Note: the PDK is modified. The flow below ran on IHP SG13G2 with a modified .lib file, in which the cells' delays, pin capacitances and power were randomly rescaled. The results are therefore not those of the original IHP SG13G2. The other PDK files (.lef, .gds, wire RC) are unchanged.

File: src/rtl/cache_mem_arbiter.sv
// Memory arbiter and burst sequencer shared by the I-fill, D-fill and D write-through paths.
// Build option: define ARB_ROUND_ROBIN_EN to alternate priority between the two fill requesters.
module cache_mem_arbiter #(
  parameter int BURST_LEN = 8
) (
  input  logic        clk,
  input  logic        rst_n,
  input  logic        i_fill_req,
  input  logic [15:0] i_fill_addr,
  input  logic        d_fill_req,
  input  logic [15:0] d_fill_addr,
  input  logic        d_wr_req,
  input  logic [15:0] d_wr_addr,
  input  logic [15:0] d_wr_data,
  output logic        d_wr_ack,
  output logic        i_grant,
  output logic        d_grant,
  output logic        i_data_valid,
  output logic        d_data_valid,
  output logic [15:0] fill_data,
  output logic        mem_enable,
  output logic        mem_wr,
  output logic [15:0] mem_addr,
  output logic [15:0] mem_data_in,
  input  logic [15:0] mem_data_out,
  input  logic        mem_data_valid
);

  // Handshake: requests are levels. A fill request stays high until its grant falls,
  // a write request until d_wr_ack pulses. New work is accepted only in IDLE.
  typedef enum logic [1:0] {
    IDLE   = 2'd0,
    FILL_I = 2'd1,
    FILL_D = 2'd2,
    WRITE  = 2'd3
  } state_t;

  localparam logic [3:0] BURST = 4'(BURST_LEN);
  localparam logic [3:0] LAST  = 4'(BURST_LEN - 1);

  state_t      state;
  logic [3:0]  issue_cnt;
  logic [3:0]  ret_cnt;
  logic [15:0] base;
  logic        pick_d;
  logic [15:0] fill_base;

`ifdef ARB_ROUND_ROBIN_EN
  logic last_fill;  // 1 = D-fill was granted most recently
  assign pick_d = d_fill_req && (!i_fill_req || !last_fill);
`else
  assign pick_d = d_fill_req;
`endif

  assign fill_base = (pick_d ? d_fill_addr : i_fill_addr) & 16'hFFF0;

  always_ff @(posedge clk or negedge rst_n) begin
    if (!rst_n) begin
      state       <= IDLE;
      issue_cnt   <= 4'd0;
      ret_cnt     <= 4'd0;
      base        <= 16'h0000;
      mem_enable  <= 1'b0;
      mem_wr      <= 1'b0;
      mem_addr    <= 16'h0000;
      mem_data_in <= 16'h0000;
      d_wr_ack    <= 1'b0;
`ifdef ARB_ROUND_ROBIN_EN
      last_fill   <= 1'b0;
`endif
    end else begin
      mem_enable  <= 1'b0;
      mem_wr      <= 1'b0;
      mem_addr    <= 16'h0000;
      mem_data_in <= 16'h0000;
      d_wr_ack    <= 1'b0;
      case (state)
        IDLE: begin
          if (d_wr_req) begin
            state       <= WRITE;
            mem_enable  <= 1'b1;
            mem_wr      <= 1'b1;
            mem_addr    <= d_wr_addr;
            mem_data_in <= d_wr_data;
            d_wr_ack    <= 1'b1;
          end else if (d_fill_req || i_fill_req) begin
            // Word 0 goes out in the first granted cycle, so issue_cnt starts at 1.
            state      <= pick_d ? FILL_D : FILL_I;
            base       <= fill_base;
            mem_enable <= 1'b1;
            mem_addr   <= fill_base;
            issue_cnt  <= 4'd1;
            ret_cnt    <= 4'd0;
`ifdef ARB_ROUND_ROBIN_EN
            last_fill  <= pick_d;
`endif
          end
        end
        WRITE: state <= IDLE;
        FILL_I, FILL_D: begin
          if (issue_cnt < BURST) begin
            mem_enable <= 1'b1;
            mem_addr   <= base + {11'd0, issue_cnt, 1'b0};
            issue_cnt  <= issue_cnt + 4'd1;
          end
          if (mem_data_valid) begin
            if (ret_cnt == LAST) begin
              state   <= IDLE;
              ret_cnt <= 4'd0;
            end else begin
              ret_cnt <= ret_cnt + 4'd1;
            end
          end
        end
        default: state <= IDLE;
      endcase
    end
  end

  // Steering qualified by registered state only; valids outside a fill are dropped.
  assign i_grant      = (state == FILL_I);
  assign d_grant      = (state == FILL_D);
  assign i_data_valid = i_grant & mem_data_valid;
  assign d_data_valid = d_grant & mem_data_valid;
  assign fill_data    = mem_data_out;

endmodule

File: config.mk
export PLATFORM = ihp-sg13g2
export DESIGN_NAME = cache_mem_arbiter
export DESIGN_NICKNAME = d
export VERILOG_FILES = /design/src/rtl/cache_mem_arbiter.sv
export SDC_FILE = /design/constraint.sdc
export NUM_CORES = 1
export LEC_CHECK = 0
export ABC_AREA = 1
export BUFFER_PORTS_ARGS = -buffer_cell sg13g2_buf_1
export CAP_MARGIN = 10
export CELL_PAD_IN_SITES_DETAIL_PLACEMENT = 2
export CELL_PAD_IN_SITES_GLOBAL_PLACEMENT = 2
export CORE_UTILIZATION = 30
export CTS_BUF_LIST = sg13g2_buf_16
export CTS_CLUSTER_DIAMETER = 150
export DETAILED_ROUTE_END_ITERATION = 6
export LIB_FILES = /design/modified/sg13g2_stdcell_typ_1p20V_25C.lib
export PLACE_DENSITY = 0.84
export SYNTH_ARGS = -nofsm -noshare
export SYNTH_HDL_FRONTEND = slang
export SYNTH_SLANG_ARGS = --single-unit
File: constraint.sdc
create_clock -name clk -period 2.6 [get_ports clk]
set_input_delay 0 -clock clk [delete_from_list [all_inputs] [get_ports clk]]
set_output_delay 0 -clock clk [all_outputs]
set_load 0.01 [all_outputs]
File: ihp-sg13g2_excerpts/config.mk
# Some lines of ihp-sg13g2/config.mk
# The design's config.mk overrides what is set with ?=.
export DONT_USE_CELLS += \
sg13g2_lgcp_1 \
sg13g2_sighold \
sg13g2_slgcp_1 \
sg13g2_dfrbp_2
export IO_PLACER_V ?= Metal2
export IO_PLACER_H ?= Metal3
export CORE_MARGIN ?= 17.5
export PLACE_DENSITY ?= 0.65
export MIN_ROUTING_LAYER    ?= Metal2
export MAX_ROUTING_LAYER    ?= Metal5
File: ihp-sg13g2_excerpts/tech.lef
# Some lines of ihp-sg13g2/lef/sg13g2_tech.lef
LAYER Metal2
  TYPE ROUTING ;
  DIRECTION VERTICAL ;
  PITCH 0.48 ;
  WIDTH 0.20 ;
END Metal2
LAYER Metal3
  TYPE ROUTING ;
  DIRECTION HORIZONTAL ;
  PITCH 0.42 ;
  WIDTH 0.20 ;
END Metal3
LAYER Metal4
  TYPE ROUTING ;
  DIRECTION VERTICAL ;
  PITCH 0.48 ;
  WIDTH 0.20 ;
END Metal4
LAYER Metal5
  TYPE ROUTING ;
  DIRECTION HORIZONTAL ;
  PITCH 0.42 ;
  WIDTH 0.20 ;
END Metal5
# Some lines of ihp-sg13g2/lef/sg13g2_stdcell.lef
SITE CoreSite
  CLASS CORE ;
  SIZE 0.48 BY 3.78 ;
END CoreSite
File: ihp-sg13g2_excerpts/setRC.tcl
# Some lines of ihp-sg13g2/setRC.tcl
# Resistance in kohm and capacitance in pF, per um of wire. Final timing uses extracted values instead.
set_layer_rc -layer Metal2 -resistance 2.53519E-03 -capacitance 1.69121E-04
set_layer_rc -layer Metal3 -resistance 1.54329E-03 -capacitance 1.82832E-04
set_layer_rc -layer Metal4 -resistance 6.31424E-04 -capacitance 1.66454E-04
set_layer_rc -layer Metal5 -resistance 6.84051E-04 -capacitance 8.57431E-05
set_wire_rc -signal -resistance 2.07259E-03 -capacitance 1.73072E-04
set_wire_rc -clock -resistance 2.48603E-03 -capacitance 1.44812E-04
File: ihp-sg13g2_excerpts/modified/cells.lib
/* modified .lib (not the original values) */
/* Excerpt of the modified library that the flow read. It holds, for a selection of cell families,
   the type with the most total area after synthesis of the first run. It also covers part of the
   worst setup path after synthesis of the first run. Some of that path's arcs have their delay
   table, with only the index points near the path's slews and loads. Where several tables fit an
   arc's edges, the slowest sets its delay; tables that set no delay on this path are left out. The
   other tables are samples, cut to their first index points. Everything else is left out. */
/* /design/modified/sg13g2_stdcell_typ_1p20V_25C.lib (modified) */
library (sg13g2_stdcell_typ_1p20V_25C) {
  delay_model : table_lookup;
  capacitive_load_unit (1,pf);
  leakage_power_unit : "1pW";
  time_unit : "1ns";
  voltage_unit : "1V";
  nom_voltage : 1.2;
  power_lut_template (POWER_7x7ds1) {
    variable_1 : input_transition_time;
    variable_2 : total_output_net_capacitance;
  }
  lu_table_template (TIMING_DELAY_7x7ds1) {
    variable_1 : input_net_transition;
    variable_2 : total_output_net_capacitance;
  }
  power_lut_template (passive_POWER_7x1ds1) {
    variable_1 : input_transition_time;
  }
  cell (sg13g2_a21oi_1) {
    area : 9.072;
    cell_leakage_power : 119.056;
    pin (Y) {
      direction : "output";
      function : "!((A1*A2)+B1)";
    }
    pin (A1) {
      direction : "input";
      capacitance : 0.00262211;
      rise_capacitance : 0.00259775;
      fall_capacitance : 0.00264647;
    }
    pin (A2) {
      direction : "input";
      capacitance : 0.00265306;
      rise_capacitance : 0.00269336;
      fall_capacitance : 0.00261275;
    }
    pin (B1) {
      direction : "input";
      capacitance : 0.00250411;
      rise_capacitance : 0.00256546;
      fall_capacitance : 0.00244278;
    }
  }
  cell (sg13g2_a22oi_1) {
    area : 10.8486;
    pin (Y) {
      direction : "output";
      function : "!((A1*A2)+(B1*B2))";
      timing () {
        related_pin : "B2";
        timing_sense : negative_unate;
        timing_type : combinational;
        when : "(A1 * !A2)";
        cell_rise (TIMING_DELAY_7x7ds1) {
          index_1 ("0.0186, 0.0966");
          index_2 ("0.001, 0.0234");
          values ( \
            "0.0498543, 0.184918", \
            "0.0782527, 0.220986" \
          );
        }
      }
    }
    pin (A1) {
      direction : "input";
      capacitance : 0.00270014;
      rise_capacitance : 0.0026801;
      fall_capacitance : 0.00272019;
    }
    pin (A2) {
      direction : "input";
      capacitance : 0.00269325;
      rise_capacitance : 0.00273794;
      fall_capacitance : 0.00264857;
    }
    pin (B1) {
      direction : "input";
      capacitance : 0.00264295;
      rise_capacitance : 0.00276229;
      fall_capacitance : 0.00252361;
    }
    pin (B2) {
      direction : "input";
      capacitance : 0.00262339;
      rise_capacitance : 0.00267855;
      fall_capacitance : 0.00256824;
    }
  }
  cell (sg13g2_and2_1) {
    area : 9.072;
    cell_leakage_power : 288.981;
    pin (X) {
      direction : "output";
      function : "(A*B)";
      timing () {
        related_pin : "A";
        timing_sense : positive_unate;
        timing_type : combinational;
        cell_rise (TIMING_DELAY_7x7ds1) {
          index_1 ("0.0186, 0.0966, 0.174");
          index_2 ("0.001, 0.0234");
          values ( \
            "0.0477342, 0.097259", \
            "0.0709108, 0.121136", \
            "0.0861199, 0.13694" \
          );
        }
      }
    }
    pin (A) {
      direction : "input";
      capacitance : 0.00216118;
      rise_capacitance : 0.00216271;
      fall_capacitance : 0.00215963;
    }
    pin (B) {
      direction : "input";
      capacitance : 0.0021557;
      rise_capacitance : 0.00220107;
      fall_capacitance : 0.00211033;
    }
  }
  cell (sg13g2_buf_1) {
    area : 7.2576;
    cell_leakage_power : 158.856;
    pin (X) {
      direction : "output";
      function : "A";
    }
    pin (A) {
      direction : "input";
      capacitance : 0.00212759;
      rise_capacitance : 0.00215517;
      fall_capacitance : 0.00210001;
    }
  }
  cell (sg13g2_buf_8) {
    area : 23.5872;
    pin (X) {
      direction : "output";
      function : "A";
      timing () {
        related_pin : "A";
        timing_sense : positive_unate;
        timing_type : combinational;
        cell_rise (TIMING_DELAY_7x7ds1) {
          index_1 ("0.0186, 0.0966, 0.174");
          index_2 ("0.001, 0.1872, 0.312");
          values ( \
            "0.0659271, 0.151879, 0.203642", \
            "0.110541, 0.19788, 0.249467", \
            "0.139566, 0.229222, 0.280698" \
          );
        }
      }
    }
    pin (A) {
      direction : "input";
      capacitance : 0.00805183;
      rise_capacitance : 0.00818632;
      fall_capacitance : 0.00791736;
    }
  }
  cell (sg13g2_dfrbpq_1) {
    area : 48.9888;
    cell_leakage_power : 1010.82;
    pin (Q) {
      direction : "output";
      function : "IQ";
      timing () {
        related_pin : "CLK";
        timing_sense : non_unate;
        timing_type : rising_edge;
        cell_rise (TIMING_DELAY_7x7ds1) {
          index_1 ("0.0186, 0.0966, 0.174");
          index_2 ("0.001, 0.0234");
          values ( \
            "0.128176, 0.181676", \
            "0.158984, 0.212956", \
            "0.180033, 0.233905" \
          );
        }
      }
    }
    pin (CLK) {
      direction : "input";
      capacitance : 0.00252041;
      rise_capacitance : 0.00270211;
      fall_capacitance : 0.00230842;
      internal_power () {
        rise_power (passive_POWER_7x1ds1) {
          index_1 ("0.0186, 0.0966");
          values ( \
            "0.0132562, 0.0127926" \
          );
        }
      }
    }
    pin (D) {
      direction : "input";
      capacitance : 0.00129185;
      rise_capacitance : 0.00128267;
      fall_capacitance : 0.00130105;
    }
    pin (RESET_B) {
      direction : "input";
      capacitance : 0.00462886;
      rise_capacitance : 0.0046379;
      fall_capacitance : 0.00462133;
    }
    ff (IQ,IQN) {
      clear : "RESET_B'";
      clocked_on : "CLK";
      next_state : "D";
    }
  }
  cell (sg13g2_inv_1) {
    area : 5.4432;
    cell_leakage_power : 66.1534;
    pin (Y) {
      direction : "output";
      function : "!(A)";
    }
    pin (A) {
      direction : "input";
      capacitance : 0.00321154;
      rise_capacitance : 0.0032695;
      fall_capacitance : 0.0031536;
    }
  }
  cell (sg13g2_inv_2) {
    area : 7.2576;
    pin (Y) {
      direction : "output";
      function : "!(A)";
      timing () {
        related_pin : "A";
        timing_sense : negative_unate;
        timing_type : combinational;
        cell_fall (TIMING_DELAY_7x7ds1) {
          index_1 ("0.0186, 0.0966");
          index_2 ("0.001, 0.0468");
          values ( \
            "0.0138422, 0.0573335", \
            "0.0273745, 0.0937992" \
          );
        }
      }
    }
    pin (A) {
      direction : "input";
      capacitance : 0.00635587;
      rise_capacitance : 0.00646957;
      fall_capacitance : 0.00624215;
    }
  }
  cell (sg13g2_mux2_1) {
    area : 18.144;
    cell_leakage_power : 293.143;
    pin (X) {
      direction : "output";
      function : "(!S*A0)+(S*A1)";
      timing () {
        related_pin : "A0";
        timing_sense : positive_unate;
        timing_type : combinational;
        cell_rise (TIMING_DELAY_7x7ds1) {
          index_1 ("0.0186, 0.0966, 0.174");
          index_2 ("0.001, 0.0234");
          values ( \
            "0.0552114, 0.104564", \
            "0.0800298, 0.129615", \
            "0.0969185, 0.147128" \
          );
        }
      }
    }
    pin (A0) {
      direction : "input";
      capacitance : 0.00219663;
      rise_capacitance : 0.00223018;
      fall_capacitance : 0.00216308;
    }
    pin (A1) {
      direction : "input";
      capacitance : 0.00227884;
      rise_capacitance : 0.00231225;
      fall_capacitance : 0.00224543;
    }
    pin (S) {
      direction : "input";
      capacitance : 0.00398974;
      rise_capacitance : 0.00402631;
      fall_capacitance : 0.00395318;
    }
  }
  cell (sg13g2_nand2_1) {
    area : 7.2576;
    cell_leakage_power : 126.743;
    pin (Y) {
      direction : "output";
      function : "!(A*B)";
      timing () {
        related_pin : "A";
        timing_sense : negative_unate;
        timing_type : combinational;
        cell_fall (TIMING_DELAY_7x7ds1) {
          index_1 ("0.174, 0.3294");
          index_2 ("0.001, 0.0234");
          values ( \
            "0.0565645, 0.17303", \
            "0.0716672, 0.221153" \
          );
        }
      }
    }
    pin (A) {
      direction : "input";
      capacitance : 0.00337654;
      rise_capacitance : 0.00342534;
      fall_capacitance : 0.00332774;
    }
    pin (B) {
      direction : "input";
      capacitance : 0.0034844;
      rise_capacitance : 0.00362236;
      fall_capacitance : 0.00334643;
    }
  }
  cell (sg13g2_nor2_1) {
    area : 7.2576;
    pin (Y) {
      direction : "output";
      function : "!(A+B)";
      timing () {
        related_pin : "B";
        timing_sense : negative_unate;
        timing_type : combinational;
        cell_rise (TIMING_DELAY_7x7ds1) {
          index_1 ("0.0186, 0.0966, 0.174");
          index_2 ("0.001, 0.0234, 0.039");
          values ( \
            "0.0297727, 0.141023, 0.216701", \
            "0.0489874, 0.170678, 0.24644", \
            "0.0593663, 0.198617, 0.27546" \
          );
        }
      }
    }
    pin (A) {
      direction : "input";
      capacitance : 0.00252376;
      rise_capacitance : 0.00250011;
      fall_capacitance : 0.00254742;
    }
    pin (B) {
      direction : "input";
      capacitance : 0.00242282;
      rise_capacitance : 0.002484;
      fall_capacitance : 0.00236163;
    }
  }
  cell (sg13g2_nor2b_1) {
    area : 9.072;
    cell_leakage_power : 247.49;
    pin (Y) {
      direction : "output";
      function : "!(A+!B_N)";
      internal_power () {
        related_pin : "B_N";
        rise_power (POWER_7x7ds1) {
          index_1 ("0.0186, 0.0966, 0.174");
          index_2 ("0.001, 0.0234, 0.039");
          values ( \
            "0.00375462, 0.00389855, 0.00388828", \
            "0.00366889, 0.00385312, 0.00393373", \
            "0.00364019, 0.0038094, 0.00381528" \
          );
        }
      }
    }
    pin (A) {
      direction : "input";
      capacitance : 0.00242649;
      rise_capacitance : 0.00248783;
      fall_capacitance : 0.00236515;
    }
    pin (B_N) {
      direction : "input";
      capacitance : 0.00188072;
      rise_capacitance : 0.00190579;
      fall_capacitance : 0.00185566;
    }
  }
  cell (sg13g2_o21ai_1) {
    area : 9.072;
    cell_leakage_power : 174.763;
    pin (Y) {
      direction : "output";
      function : "!((A1+A2)*B1)";
      timing () {
        related_pin : "A1";
        timing_sense : negative_unate;
        timing_type : combinational;
        cell_rise (TIMING_DELAY_7x7ds1) {
          index_1 ("0.0186, 0.0966, 0.174");
          index_2 ("0.001, 0.0234");
          values ( \
            "0.0761993, 0.254935", \
            "0.108697, 0.291876", \
            "0.129828, 0.323492" \
          );
        }
      }
      internal_power () {
        related_pin : "B1";
        rise_power (POWER_7x7ds1) {
          index_1 ("0.0186, 0.0966, 0.174");
          index_2 ("0.001, 0.0234, 0.039");
          values ( \
            "0.00200232, 0.00260952, 0.00260051", \
            "0.00182099, 0.00233046, 0.00237654", \
            "0.0019963, 0.00215943, 0.00232065" \
          );
        }
      }
    }
    pin (A1) {
      direction : "input";
      capacitance : 0.00310183;
      rise_capacitance : 0.00318705;
      fall_capacitance : 0.00301661;
    }
    pin (A2) {
      direction : "input";
      capacitance : 0.00307335;
      rise_capacitance : 0.00324534;
      fall_capacitance : 0.00290137;
    }
    pin (B1) {
      direction : "input";
      capacitance : 0.00295286;
      rise_capacitance : 0.00303565;
      fall_capacitance : 0.00287007;
    }
  }
  cell (sg13g2_or2_1) {
    area : 9.072;
    cell_leakage_power : 118.342;
    pin (X) {
      direction : "output";
      function : "(A+B)";
      timing () {
        related_pin : "A";
        timing_sense : positive_unate;
        timing_type : combinational;
        cell_rise (TIMING_DELAY_7x7ds1) {
          index_1 ("0.0966, 0.174, 0.3294");
          index_2 ("0.001, 0.0234");
          values ( \
            "0.0598595, 0.102418", \
            "0.0751981, 0.118313", \
            "0.0974003, 0.141729" \
          );
        }
      }
    }
    pin (A) {
      direction : "input";
      capacitance : 0.00264156;
      rise_capacitance : 0.00263145;
      fall_capacitance : 0.00265166;
    }
    pin (B) {
      direction : "input";
      capacitance : 0.00245792;
      rise_capacitance : 0.00251339;
      fall_capacitance : 0.00240244;
    }
  }
  cell (sg13g2_xnor2_1) {
    area : 14.5152;
    cell_leakage_power : 260.988;
    pin (Y) {
      direction : "output";
      function : "!(A^B)";
      timing () {
        related_pin : "A";
        timing_sense : non_unate;
        timing_type : combinational;
        cell_rise (TIMING_DELAY_7x7ds1) {
          index_1 ("0.0186, 0.0966, 0.174");
          index_2 ("0.001, 0.0234");
          values ( \
            "0.0397092, 0.136083", \
            "0.0598146, 0.159566", \
            "0.0723045, 0.179848" \
          );
        }
      }
    }
    pin (A) {
      direction : "input";
      capacitance : 0.00584666;
      rise_capacitance : 0.00588118;
      fall_capacitance : 0.00581214;
    }
    pin (B) {
      direction : "input";
      capacitance : 0.00529184;
      rise_capacitance : 0.00531399;
      fall_capacitance : 0.00526969;
    }
  }
}
Results with the modified .lib:
After elaboration in Yosys (flattened, before gate mapping)
Index checks and enable logic that the tools add are counted.
{ "word_totals": {"ff_bits": 56, "inputBits": 86, "output_inout_bits": 55, "wordCells": 61} }
{ "classes": {"add_sub_neg": 3, "magnitude_cmp": 1, "n_eq_ne": 10, "mux": 28, "bitwise_logic": 3, "reduce_logical": 8} }
{ "op_table": {"columns": ["cell", "count"], "rows": [
  ["two-way mux 16 bit", 6],
  ["case mux 16 bit (2 select lines)", 1],
  ["two-way mux 4 bit", 7],
  ["adder 16 x 5 -> 16 bit", 1],
  ["case mux 4 bit (2 select lines)", 2],
  ["two-way mux 2 bit", 5],
  ["!= test 2 bit, second input constant", 5],
  ["adder 4 x 1 -> 4 bit, second input constant", 2],
  ["AND reduction 4 bit", 2],
  ["case mux 2 bit (3 select lines)", 1],
  ["AND reduction 3 bit", 2],
  ["two-way mux 1 bit", 5],
  ["equality test 2 bit, second input constant", 2],
  ["equality test 4 x 3 -> 1 bit, second input constant", 1],
  ["< comparator 4 bit, second input constant", 1],
  ["!= test 3 bit, second input constant", 1],
  ["bitwise AND 1 bit", 2],
  ["equality test 2 x 1 -> 1 bit, second input constant", 1],
  ["zero test 2 bit", 1],
  ["case mux 1 bit (2 select lines)", 1],
  ["nonzero test 2 bit", 1],
  ["OR reduction 2 bit", 1],
  ["logical OR 1 bit", 1],
  ["inverter 1 bit", 1]
]} }

Longest topological paths before layout
Gate-level depths: netlist of the first run.
{ "logic_depth": {"ltp_word": 4, "depth_mapped": 10, "depth_no_buf": 9} }

Worst setup path after synthesis of the first run
Ideal clock, no wire load.
{ "synth_timing": {"path_type": "register to register", "from": "register state[0]", "to": "register ret_cnt[1]", "setup_time_ns": 0.104, "arrival_time_ns": 0.826, "required_ns": 2.496, "setup_slack_ns": 1.670, "stages_incl_launch_ff": 9, "path_buffers": 1, "period_less_slack_ns": 0.930, "path_cell_list": "dfrbpq_1 -> inv_2 -> nor2_1 -> or2_1 -> buf_8 -> a21oi_1 -> a221oi_1 -> nand2_1 -> a22oi_1"} }
{ "synth_between": {"elab_chain_cells": 4, "word_cells_on_any_way": 10, "classes_between": "eq/ne: 5; mux: 1; reduce/logical: 4"} }
{ "synth_lines": {"columns": ["element", "line_no", "rtl"], "rows": [
  ["start: declaration", "41", "state_t state;"],
  ["start signal: assignment", "88", "state <= pick_d ? FILL_D : FILL_I;"],
  ["equality test 2 x 1 -> 1 bit (*)", null, null],
  ["named net i_grant", "16", "output logic i_grant,"],
  ["OR reduction 2 bit (*)", "77", "case (state)"],
  ["!= test 2 bit (no source line) / nonzero test 2 bit (equally long branches)", null, null],
  ["AND reduction 4 bit (no source line)", null, null],
  ["end signal: assignment", "111", "ret_cnt <= ret_cnt + 4'd1;"],
  ["end: declaration", "43", "logic [3:0] ret_cnt;"]
]} }
Mark *: on every way through the listed nets, which the timed path passes. The rest lies on a longest branch.
A chain may end at the register's enable or synchronous reset.

Worst setup path after layout of the first run
{ "layout_timing": {"from": "register state[0]", "to": "register mem_addr[1]"} }
{ "layout_between": {"elab_chain_cells": 3, "word_cells_on_any_way": 5, "classes_between": "eq/ne: 2; mux: 1; reduce/logical: 2"} }
{ "layout_lines": {"columns": ["element", "line_no", "rtl"], "rows": [
  ["equality test 2 x 1 -> 1 bit / equality test 2 bit (equally long branches)", "77", null],
  ["OR reduction 2 bit", "77", null],
  ["case mux 16 bit (2 select lines) (*)", "77", null],
  ["end signal: assignment", "83", "mem_addr <= d_wr_addr;"],
  ["end signal: assignment", "91", "mem_addr <= fill_base;"],
  ["end signal: assignment", "103", "mem_addr <= base + {11'd0, issue_cnt, 1'b0};"],
  ["end: declaration", "23", "output logic [15:0] mem_addr,"]
]} }
Every way passes the cells marked *; elsewhere a longest branch is shown, timed or not.

The excerpt's cells in the synthesized netlist of the first run
{ "synth_cell_usage": {"columns": ["cell", "count", "area_um2"], "rows": [
  ["dfrbpq_1", 56, 2743.4],
  ["nor2b_1", 29, 263.1],
  ["o21ai_1", 27, 244.9],
  ["nand2_1", 26, 188.7],
  ["a21oi_1", 20, 181.4],
  ["inv_1", 29, 157.9],
  ["buf_1", 20, 145.2],
  ["nor2_1", 15, 108.9],
  ["a22oi_1", 4, 43.4],
  ["mux2_1", 2, 36.3],
  ["and2_1", 3, 27.2],
  ["buf_8", 1, 23.6],
  ["or2_1", 2, 18.1],
  ["xnor2_1", 1, 14.5],
  ["inv_2", 1, 7.3],
  ["other types (8)", 39, 375.6],
  ["total", 275, 4579.4]
]} }

Worst setup path after synthesis of the first run, arc by arc
Ideal clock, no wire load.
{ "synth_launch": {"path_type": "register to register", "launch_clk_at_ns": 0.0000} }
{ "synth_path_arcs": {"columns": ["cell", "arc", "edge_in_out", "input_slew_ns", "load_cap_pF", "arc_delay_ns"], "rows": [
  ["dfrbpq_1", "CLK->Q", "rise->rise", 0.0000, 0.0139, 0.1517],
  ["inv_2", "A->Y", "rise->fall", 0.0548, 0.0105, 0.0314],
  ["nor2_1", "B->Y", "fall->rise", 0.0226, 0.0126, 0.0888],
  ["or2_1", "A->X", "rise->rise", 0.1022, 0.0082, 0.0746],
  ["buf_8", "A->X", "rise->rise", 0.0293, 0.0233, 0.0824],
  ["a21oi_1", "B1->Y", "rise->fall", 0.0302, 0.0048, 0.0356],
  ["a221oi_1", "C1->Y", "fall->rise", 0.0504, 0.0177, 0.2018],
  ["nand2_1", "A->Y", "rise->fall", 0.2918, 0.0044, 0.0896],
  ["a22oi_1", "B2->Y", "fall->rise", 0.0698, 0.0013, 0.0703]
]} }
{ "synth_path_end": {"arrival_time_ns": 0.8261, "required_ns": 2.4963, "setup_slack_ns": 1.6702} }

Results with the modified .lib:
==> results.cfg, run 1 <==
[cells_and_area]
diodes = 0
fin_util = 0.406
final_layout_size_suffix_gt1_frac = 0.0274
nets = 489
layout_commonest_cell = buf_1
layout.cells.most_common_list = buf_1 (118), dfrbpq_1 (56), inv_1 (29), nor2b_1 (29), o21ai_1 (27)
postLayoutCellArea_um2 = 6040
area_growth_pct = 31.9
stdcell_count = 401
n_fill_cell = 1013

[pwr]
seqPwrFrac = 0.563
p_leak_nw = 1030
powerDensity_nw_per_um2 = 581
netSwitchingFraction = 0.210
p_comb_frac = 0.209
p_sw_mw = 0.738
intPower_mw = 2.77
ir_drop_v = 0.00965
clkPwrFrac = 0.228

[synth]
synth_mux_area_frac = 0.00792
yosys_warnings = 1
ys_ff_latch = 56
synth_comb_area_leader = simple AND/OR/NAND/NOR gates
ys_seq_area_frac = 0.599
synthCells = 275
synth_compound_area_frac = 0.109
synth.cell_area_um2 = 4580
synthSimpleGateAreaFrac = 0.193
synth_area_per_cell_um2 = 16.7
synth_xor_area_frac = 0.00317
synth.distinct_cells = 23
syn-num-nets = 361

[setup_path]
reg2reg_to = mem_addr[1]
slowest_delay_ns = 0.26
reg2reg_depth = 9
crit_path_start_kind = flip-flop
cp.buffers_inverters = 4
path_class = flip-flop to flip-flop
ff2ff_setup_slack_ns = 1.26
slowest_stage = buf_1
worstPathMaxFanout = 8
crit_path_end_kind = flip-flop
r2r_start = state[0]
crit_top_cell = nor2_1
crit_required_ns = 2.70
arrival_ns = 1.43
crit_family = buffers and inverters
path_cells = inv_2 -> nor2_1 -> or2_1 -> inv_1 -> nor2_1 -> buf_1 -> inv_1 -> nor2_1 -> a21o_1

[drt]
drt_iter0_drc = 48
vias = 2162
wl_metal4_um = 27
dr.pass1.iters = 4
drcViolationCount = 0
postRouteAntennaNets = 0
drt_wl_total_um = 11300
viasPerCell = 5.39
metal2_length_um = 6200
route.metal3.wl_um = 5030
routedWlPerCell_um = 28.1

[job]
drv_cap = 0

[sta]
drv_slew = 0
timing.slew.headroom = 0.825
drv_fanout = 0
layout_min_cycle_time_ns = 1.34
tightestPinTransition_ns = 0.438
final-hold-violation-count = 0
finalCritPeriodShare = 0.515
setup_viol = 0
skew_ns = 0.00168
fmax_mhz = 747
tns_ns = 0
rsz0062_at_grt = no

[cts]
cts_sinks = 56
htree_num_levels = 3
cts-root-buf = buf_16
cts_buffers = 9
cts_tree = built
insertion_delay_ns = 0.19
clockBufferDepth = 2
path_clk_slew_ns = 0.03

[worst_hold_path]
min_delay_worst_endpoint = fill_data[15]
hold_depth = 0
worstHoldStart = mem_data_out[15]
hold_path.class = input port to output pin

[floorplanning]
n_tap_cell = 0
die_h_um = 159
pin_count = 141
core_area_um2 = 14900
fp.dieW_um = 159
rows = 32
start_util = 0.308
die-area_um2 = 25100

[place]
gp_congestion = 0.557
dp_hpwl_um = 8730
place_inst = 366
placed_cell_area_um2 = 5210
io_buffers = 100

[global_route]
antenna_found_initial = 0
grt.total_usage = 0.0615
grt_max_degree = 9
grt_overflow = 0
grt_pass1_wl_um = 17700
grt_pass1_vias = 2511

[status]
outcome = complete, no violations
## layer usage
metal,track usage,vias up,share of wire
Metal5,0,-,0
Metal3,0.0963,12,0.45
Metal4,0.00107,0,0.0024
Metal1,-,1162,-
Metal2,0.156,988,0.55
## power groups by stage
stage / sequential [mW] / combinational (mW) / clock (mW)
finish: 1.97 / 0.734 / 0.801
global route: 1.99 / 0.840 / 0.848
CTS: 1.97 / 0.751 / 0.810
detailed placement: 1.99 / 0.719 / 0
global placement: 1.98 / 0.683 / 0
floorplan: 2.01 / 0.447 / 0
## logic make-up after synthesis
group | after synthesis
DFF | 56
buffers and inverters | 58
xor gates and xnor gates | 1
AOI/OAI and AO/OA | 53
muxes | 2
and+or+nand+nor | 105
## flip-flops by register name, summed over array words and instances (netlist names)
register / cells
base: 12
issue_cnt: 4
mem_addr: 16
mem_data_in: 16
mem_enable: 1
mem_wr: 1
ret_cnt: 4
state: 2
## worst register-to-register path, stage delays in order, from the launching register on
cell and delay, ns:
dfrbpq_1 0.18, inv_2 0.04, nor2_1 0.07, or2_1 0.13, inv_1 0.05, nor2_1 0.18
buf_1 0.26, inv_1 0.15, nor2_1 0.10, a21o_1 0.09
## through the flow
step	hold slack (ns)	total power, mW	setup slack, ns
after floorplan	0.0738	2.45	1.67
after global placement	0.0000401	2.66	1.30
after detailed placement	0.0000401	2.71	1.23
after CTS	0.0000401	3.54	1.23
after global routing	0.0000670	3.68	1.10
final	0.00000880	3.51	1.26
## what timing repair did
item,in CTS,in global routing
hold buffers,26,0
hold endpoints to repair,26,0
resized for setup,0,0
setup endpoints to repair,0,0
setup buffers,0,0
## final cells by class
class | count | area [µm²] | area share
clock buffer | 9 | 408 | 0.0676
inverter | 30 | 165 | 0.0273
multi-input combinational | 161 | 1430 | 0.237
sequential | 56 | 2740 | 0.454
timing repair buffer | 145 | 1290 | 0.214
## worst max-delay path by stage
stage / start / endpoint / slack (ns) / cells past startpoint
CTS: state[0] / mem_addr[1] / 1.23 / 9
finish: state[0] / mem_addr[1] / 1.26 / 9
global placement: state[0] / mem_addr[14] / 1.30 / 8
global route: state[0] / mem_addr[1] / 1.10 / 9
detailed placement: state[0] / mem_addr[1] / 1.23 / 9
floorplan: state[0] / ret_cnt[1] / 1.67 / 8
## cell usage after synthesis
cell / n / share of area
a21o_1: 1 / 0.0028
nor2b_1: 29 / 0.057
o21ai_1: 27 / 0.053
buf_8: 1 / 0.0052
buf_2: 6 / 0.012
nand3b_1: 2 / 0.0055
nand2b_1: 11 / 0.022
mux2_1: 2 / 0.0079
inv_1: 29 / 0.034
xnor2_1: 1 / 0.0032
a22oi_1: 4 / 0.0095
inv_2: 1 / 0.0016
dfrbpq_1: 56 / 0.60
nand3_1: 12 / 0.024
buf_4: 1 / 0.0032
buf_1: 20 / 0.032
nor3_1: 5 / 0.0099
nor2_1: 15 / 0.024
a221oi_1: 1 / 0.0032
nand2_1: 26 / 0.041
or2_1: 2 / 0.0040
a21oi_1: 20 / 0.040
and2_1: 3 / 0.0059
Note: power is estimated with default switching activity, not from simulation.
==> inputs of run 2 (changes only) <==
ABC_AREA = 0   (was 1)
CORE_UTILIZATION = 29   (was 30)
PLACE_DENSITY = 0.79   (was 0.84)
clock period = 1.3 ns   (was 2.6 ns; I/O delays follow)
Results with the modified .lib:
==> results.cfg, run 2 <==
[sta]
tns_ns = 0
drv_slew = 0
setup_viol = 0
drv_fanout = 0
fmax_mhz = 979
rsz0062_at_grt = no
layout_min_cycle_time_ns = 1.02
skew_ns = 0.00156
finalCritPeriodShare = 0.786
timing.slew.headroom = 0.800
final-hold-violation-count = 0
tightestPinTransition_ns = 0.503

[cells_and_area]
reg.largest.list = mem_addr: 16 flops, mem_data_in: 16 flops, base: 12 flops
regArea_um2 = 2740
nets = 456
diodes = 0
multi_input_area_um2 = 1470
n_fill_cell = 1010
stdcell_count = 368
postLayoutCellArea_um2 = 6000
layout.cells.most_common_list = buf_1 (117), dfrbpq_1 (56), nand2_1 (24), and2_1 (23), dlygate4sd3_1 (22)
layout_commonest_cell = buf_1
area_growth_pct = 30.4
final_layout_size_suffix_gt1_frac = 0.0679

[cts]
ctsResizeCount = 0
path_clk_slew_ns = 0.03
cts_tree = built
cts_buffers = 9
clockBufferDepth = 2
insertion_delay_ns = 0.19
htree_num_levels = 3
cts-root-buf = buf_16
cts_sinks = 56

[synth]
synth.cell_area_um2 = 4600
synth.distinct_cells = 25
ys_top_cells_by_area = dfrbpq_1 (60%), mux2_1 (6.3%), and2_1 (4.5%)
syn-num-nets = 328
synthCells = 242
synth_common_cells = dfrbpq_1 (56), nand2_1 (24), and2_1 (23), buf_1 (22), mux2_1 (16)
ys_ff_latch = 56
synth.largest_area_cell = dfrbpq_1
ys_seq_area_frac = 0.597
synth_most_common_cell = dfrbpq_1
synth_area_per_cell_um2 = 19.0
yosys_warnings = 1
synth.top_cell.area_share = 0.597
synthFlopType = dfrbpq_1

[drt]
postRouteAntennaNets = 0
drcViolationCount = 0
dr.pass1.iters = 4
vias = 2058
route.metal3.wl_um = 5000
routedWlPerCell_um = 31.0
wl_metal4_um = 41
viasPerCell = 5.59
drt_iter0_drc = 51
drt_wl_total_um = 11400
metal2_length_um = 6350

[pwr]
p_leak_nw = 1080
powerDensity_nw_per_um2 = 1180
ir_drop_v = 0.0231

[global_route]
grt_max_degree = 9
grt_overflow = 0
antenna_found_initial = 0
grt_pass1_wl_um = 17400
grt_pass1_vias = 2362
grt.total_usage = 0.0608

[place]
place_inst = 337
placed_cell_area_um2 = 5230
gp_congestion = 0.519
dp_hpwl_um = 8770
io_buffers = 100

[floorplanning]
pin_count = 141
die_h_um = 161
fp.dieW_um = 161
die-area_um2 = 25900
n_tap_cell = 0
rows = 32
core_area_um2 = 15200
start_util = 0.303

[job]
drv_cap = 0

[setup_path]
crit_required_ns = 1.37
ff2ff_setup_slack_ns = 0.28
r2r_start = state[0]
crit_path_end_kind = flip-flop
crit_path_start_kind = flip-flop
worstPathMaxFanout = 8
path_class = flip-flop to flip-flop
reg2reg_to = base[15]
reg2reg_depth = 4
arrival_ns = 1.09

[worst_hold_path]
worstHoldStart = mem_data_out[11]
hold_depth = 0
hold_path.class = input port to output pin
min_delay_worst_endpoint = fill_data[11]

[status]
outcome = complete, no violations
run 2: how the worst max path moves through the flow:
| stage | cells after the start | end | from |
|---|---|---|---|
| after global routing | 4 | base[11] | state[0] |
| after CTS | 4 | base[11] | state[0] |
| after global placement | 4 | base[11] | state[0] |
| final | 4 | base[15] | state[0] |
| after detailed placement | 4 | base[11] | state[0] |
| after floorplan | 4 | base[12] | state[1] |
run 2: metal layers:
layer   GRT usage  part of all wire
Metal2      0.155              0.56
Metal3     0.0949              0.44
Metal4   0.000349            0.0036
Metal5          0                 0
run 2: worst max-delay path, cell delays in order (launching register included):
cell	delay (ns)
dfrbpq_1	0.19
nor4_2	0.25
buf_1	0.31
nand2_2	0.08
o21ai_1	0.06
run 2: layout make-up:
type | instances | share of cell area
multi-input combinational | 142 | 0.246
inverter | 14 | 0.0127
timing repair buffer | 147 | 0.216
sequential | 56 | 0.457
clock buffer | 9 | 0.0681
run 2: cell families (layout without fill, tap and decap cells):
kind of cell,Yosys count,count (layout),share of synthesized area
muxes,16,16,0.0631
xor gates and xnor gates,2,2,0.00631
buffers and inverters,44,170,0.0829
and+or+nand+nor,91,91,0.176
DFF,56,56,0.597
AOI/OAI and AO/OA,33,33,0.0745
run 2: metrics by stage:
stage                     worst slack [ns]  total power [mW]  hold slack, ns  utilization
after floorplan                      0.412              4.98          0.0509            -
after global placement               0.336              5.36       0.0000401        0.345
after detailed placement             0.289              5.45       0.0000401        0.345
after CTS                            0.272              7.11       0.0000401        0.396
after global routing                 0.191              7.39       0.0000714        0.396
final                                0.279              7.06      0.00000880        0.396
run 2: repair_timing:
item / in CTS / in global routing
hold buffers: 22 / 0
setup buffers: 0 / 0
hold endpoints to repair: 22 / 0
run 2: power breakdown:
group | switching (mW) | internal (mW)
clock | 0.451 | 1.14
combinational | 0.753 | 0.742
sequential | 0.214 | 3.75
==> inputs of run 3 (changes only) <==
clock period = 1 ns   (was 1.3 ns; I/O delays follow)
Results with the modified .lib:
==> results.cfg, run 3 (same netlist as run 2, synthesis figures left out) <==
[drt]
vias = 2018
dr.pass1.iters = 4
postRouteAntennaNets = 0
drt_iter0_drc = 69
routedWlPerCell_um = 30.8
viasPerCell = 5.42
drt_wl_total_um = 11500
drcViolationCount = 0

[floorplanning]
n_tap_cell = 0
core_area_um2 = 15200
start_util = 0.303
die-area_um2 = 25900
pin_count = 141
fp.dieW_um = 161
rows = 32
die_h_um = 161

[cells_and_area]
diodes = 0
nets = 460
layout_commonest_cell = buf_1
area_growth_pct = 33.4
final_layout_size_suffix_gt1_frac = 0.0833
layout.cells.most_common_list = buf_1 (115), dfrbpq_1 (56), nand2_1 (24), and2_1 (23), dlygate4sd3_1 (22)
reg.largest.list = mem_addr: 16 flops, mem_data_in: 16 flops, base: 12 flops

[global_route]
grt_max_degree = 9
grt_pass1_vias = 2352
grt.total_usage = 0.0601
antenna_found_initial = 0
grt_pass1_wl_um = 17400
grt_overflow = 0

[setup_path]
path_class = flip-flop to flip-flop
arrival_ns = 1.03
slowest_delay_ns = 0.20
worstPathMaxFanout = 6
crit_path_end_kind = flip-flop
crit_required_ns = 1.10
slowest_stage = dfrbpq_1
crit_path_start_kind = flip-flop
reg2reg_to = mem_addr[4]
reg2reg_depth = 5
ff2ff_setup_slack_ns = 0.06
path_cells = xnor2_1 -> nor2_1 -> buf_1 -> a22oi_1 -> nand2_1
r2r_start = state[0]

[sta]
drv_fanout = 0
drv_slew = 0
timing.slew.headroom = 0.819
finalCritPeriodShare = 0.936
setup_ws_ns = 0.0643
fmax_mhz = 1070
whs_ns = 0.00000880
tightestPinTransition_ns = 0.454
setup_viol = 0
skew_ns = 0.00211
final-hold-violation-count = 0
layout_min_cycle_time_ns = 0.936

[cts]
clockBufferDepth = 2
path_clk_slew_ns = 0.03
cts_tree = built
htree_num_levels = 3
cts-root-buf = buf_16
cts_sinks = 56
insertion_delay_ns = 0.19
cts_buffers = 9

[pwr]
ir_drop_v = 0.0255
powerDensity_nw_per_um2 = 1520
p_leak_nw = 1070

[status]
outcome = complete, no violations

[place]
io_buffers = 100
gp_congestion = 0.519
dp_hpwl_um = 8870
pre_cts_slack_ns = 0.00242

[job]
drv_cap = 0

[worst_hold_path]
hold_depth = 0
hold_path.class = input port to output pin
worstHoldStart = mem_data_out[11]
min_delay_worst_endpoint = fill_data[11]
==> run 3: repair_timing <==
item                                    CTS  global route
endpoints found under the hold margin    22             0
gates resized for setup                   0             0
setup buffers                             0             1
hold buffers                             22             0
endpoints found under the setup margin    0             1
==> run 3: layer usage <==
layer	wire (µm)	share of wire	up-vias	GRT usage
Metal5	0	0	-	0
Metal4	14	0.0012	0	0.000349
Metal3	5070	0.44	9	0.0918
Metal2	6370	0.56	905	0.156
Metal1	-	-	1104	-
==> run 3: stage by stage <==
| stage | instances | setup TNS [ns] | cell area [µm²] | power, mW | utilization |
|---|---|---|---|---|---|
| 2_1_floorplan | 242 | 0 | 4600 | 6.47 | - |
| 3_3_place_gp | 340 | 0 | 5340 | 7.11 | 0.353 |
| 3_5_place_dp | 340 | 0 | 5340 | 7.23 | 0.353 |
| 4_1_cts | 371 | 0 | 6110 | 9.37 | 0.403 |
| 5_1_grt | 372 | -0.00243 | 6130 | 9.75 | 0.405 |
| 6_report | 372 | 0 | 6130 | 9.33 | 0.405 |
==> run 3: how the worst max path moves through the flow <==
stage,startpoint,to,slack (ns)
global placement,d_fill_req,issue_cnt[2],0.08
CTS,state[0],base[5],0.05
detailed placement,d_fill_req,issue_cnt[2],0.002
floorplan,state[1],base[12],0.11
finish,state[0],mem_addr[4],0.06
global route,state[0],mem_addr[4],-0.002
==> run 3: power by group <==
part	total, mW	switching [mW]	internal (mW)
registers	5.16	0.286	4.88
clock network	2.08	0.589	1.49
logic	2.09	0.994	1.10
total	9.33	1.87	7.46
==> run 3: layout make-up <==
type | instances | area [µm²]
fill | 998 | 9020
sequential | 56 | 2740
multi-input combinational | 142 | 1470
timing repair buffer | 151 | 1430
clock buffer | 9 | 408
inverter | 14 | 76.2
==> run 3: worst max-delay path: cells and delay by family (launching register included) <==
family / cells / cell delay, ns
buffers and inverters: 1 / 0.19
AND/OR/NAND/NOR: 2 / 0.24
XOR/XNOR: 1 / 0.14
flip-flops: 1 / 0.20
AO/OA/AOI/OAI: 1 / 0.08
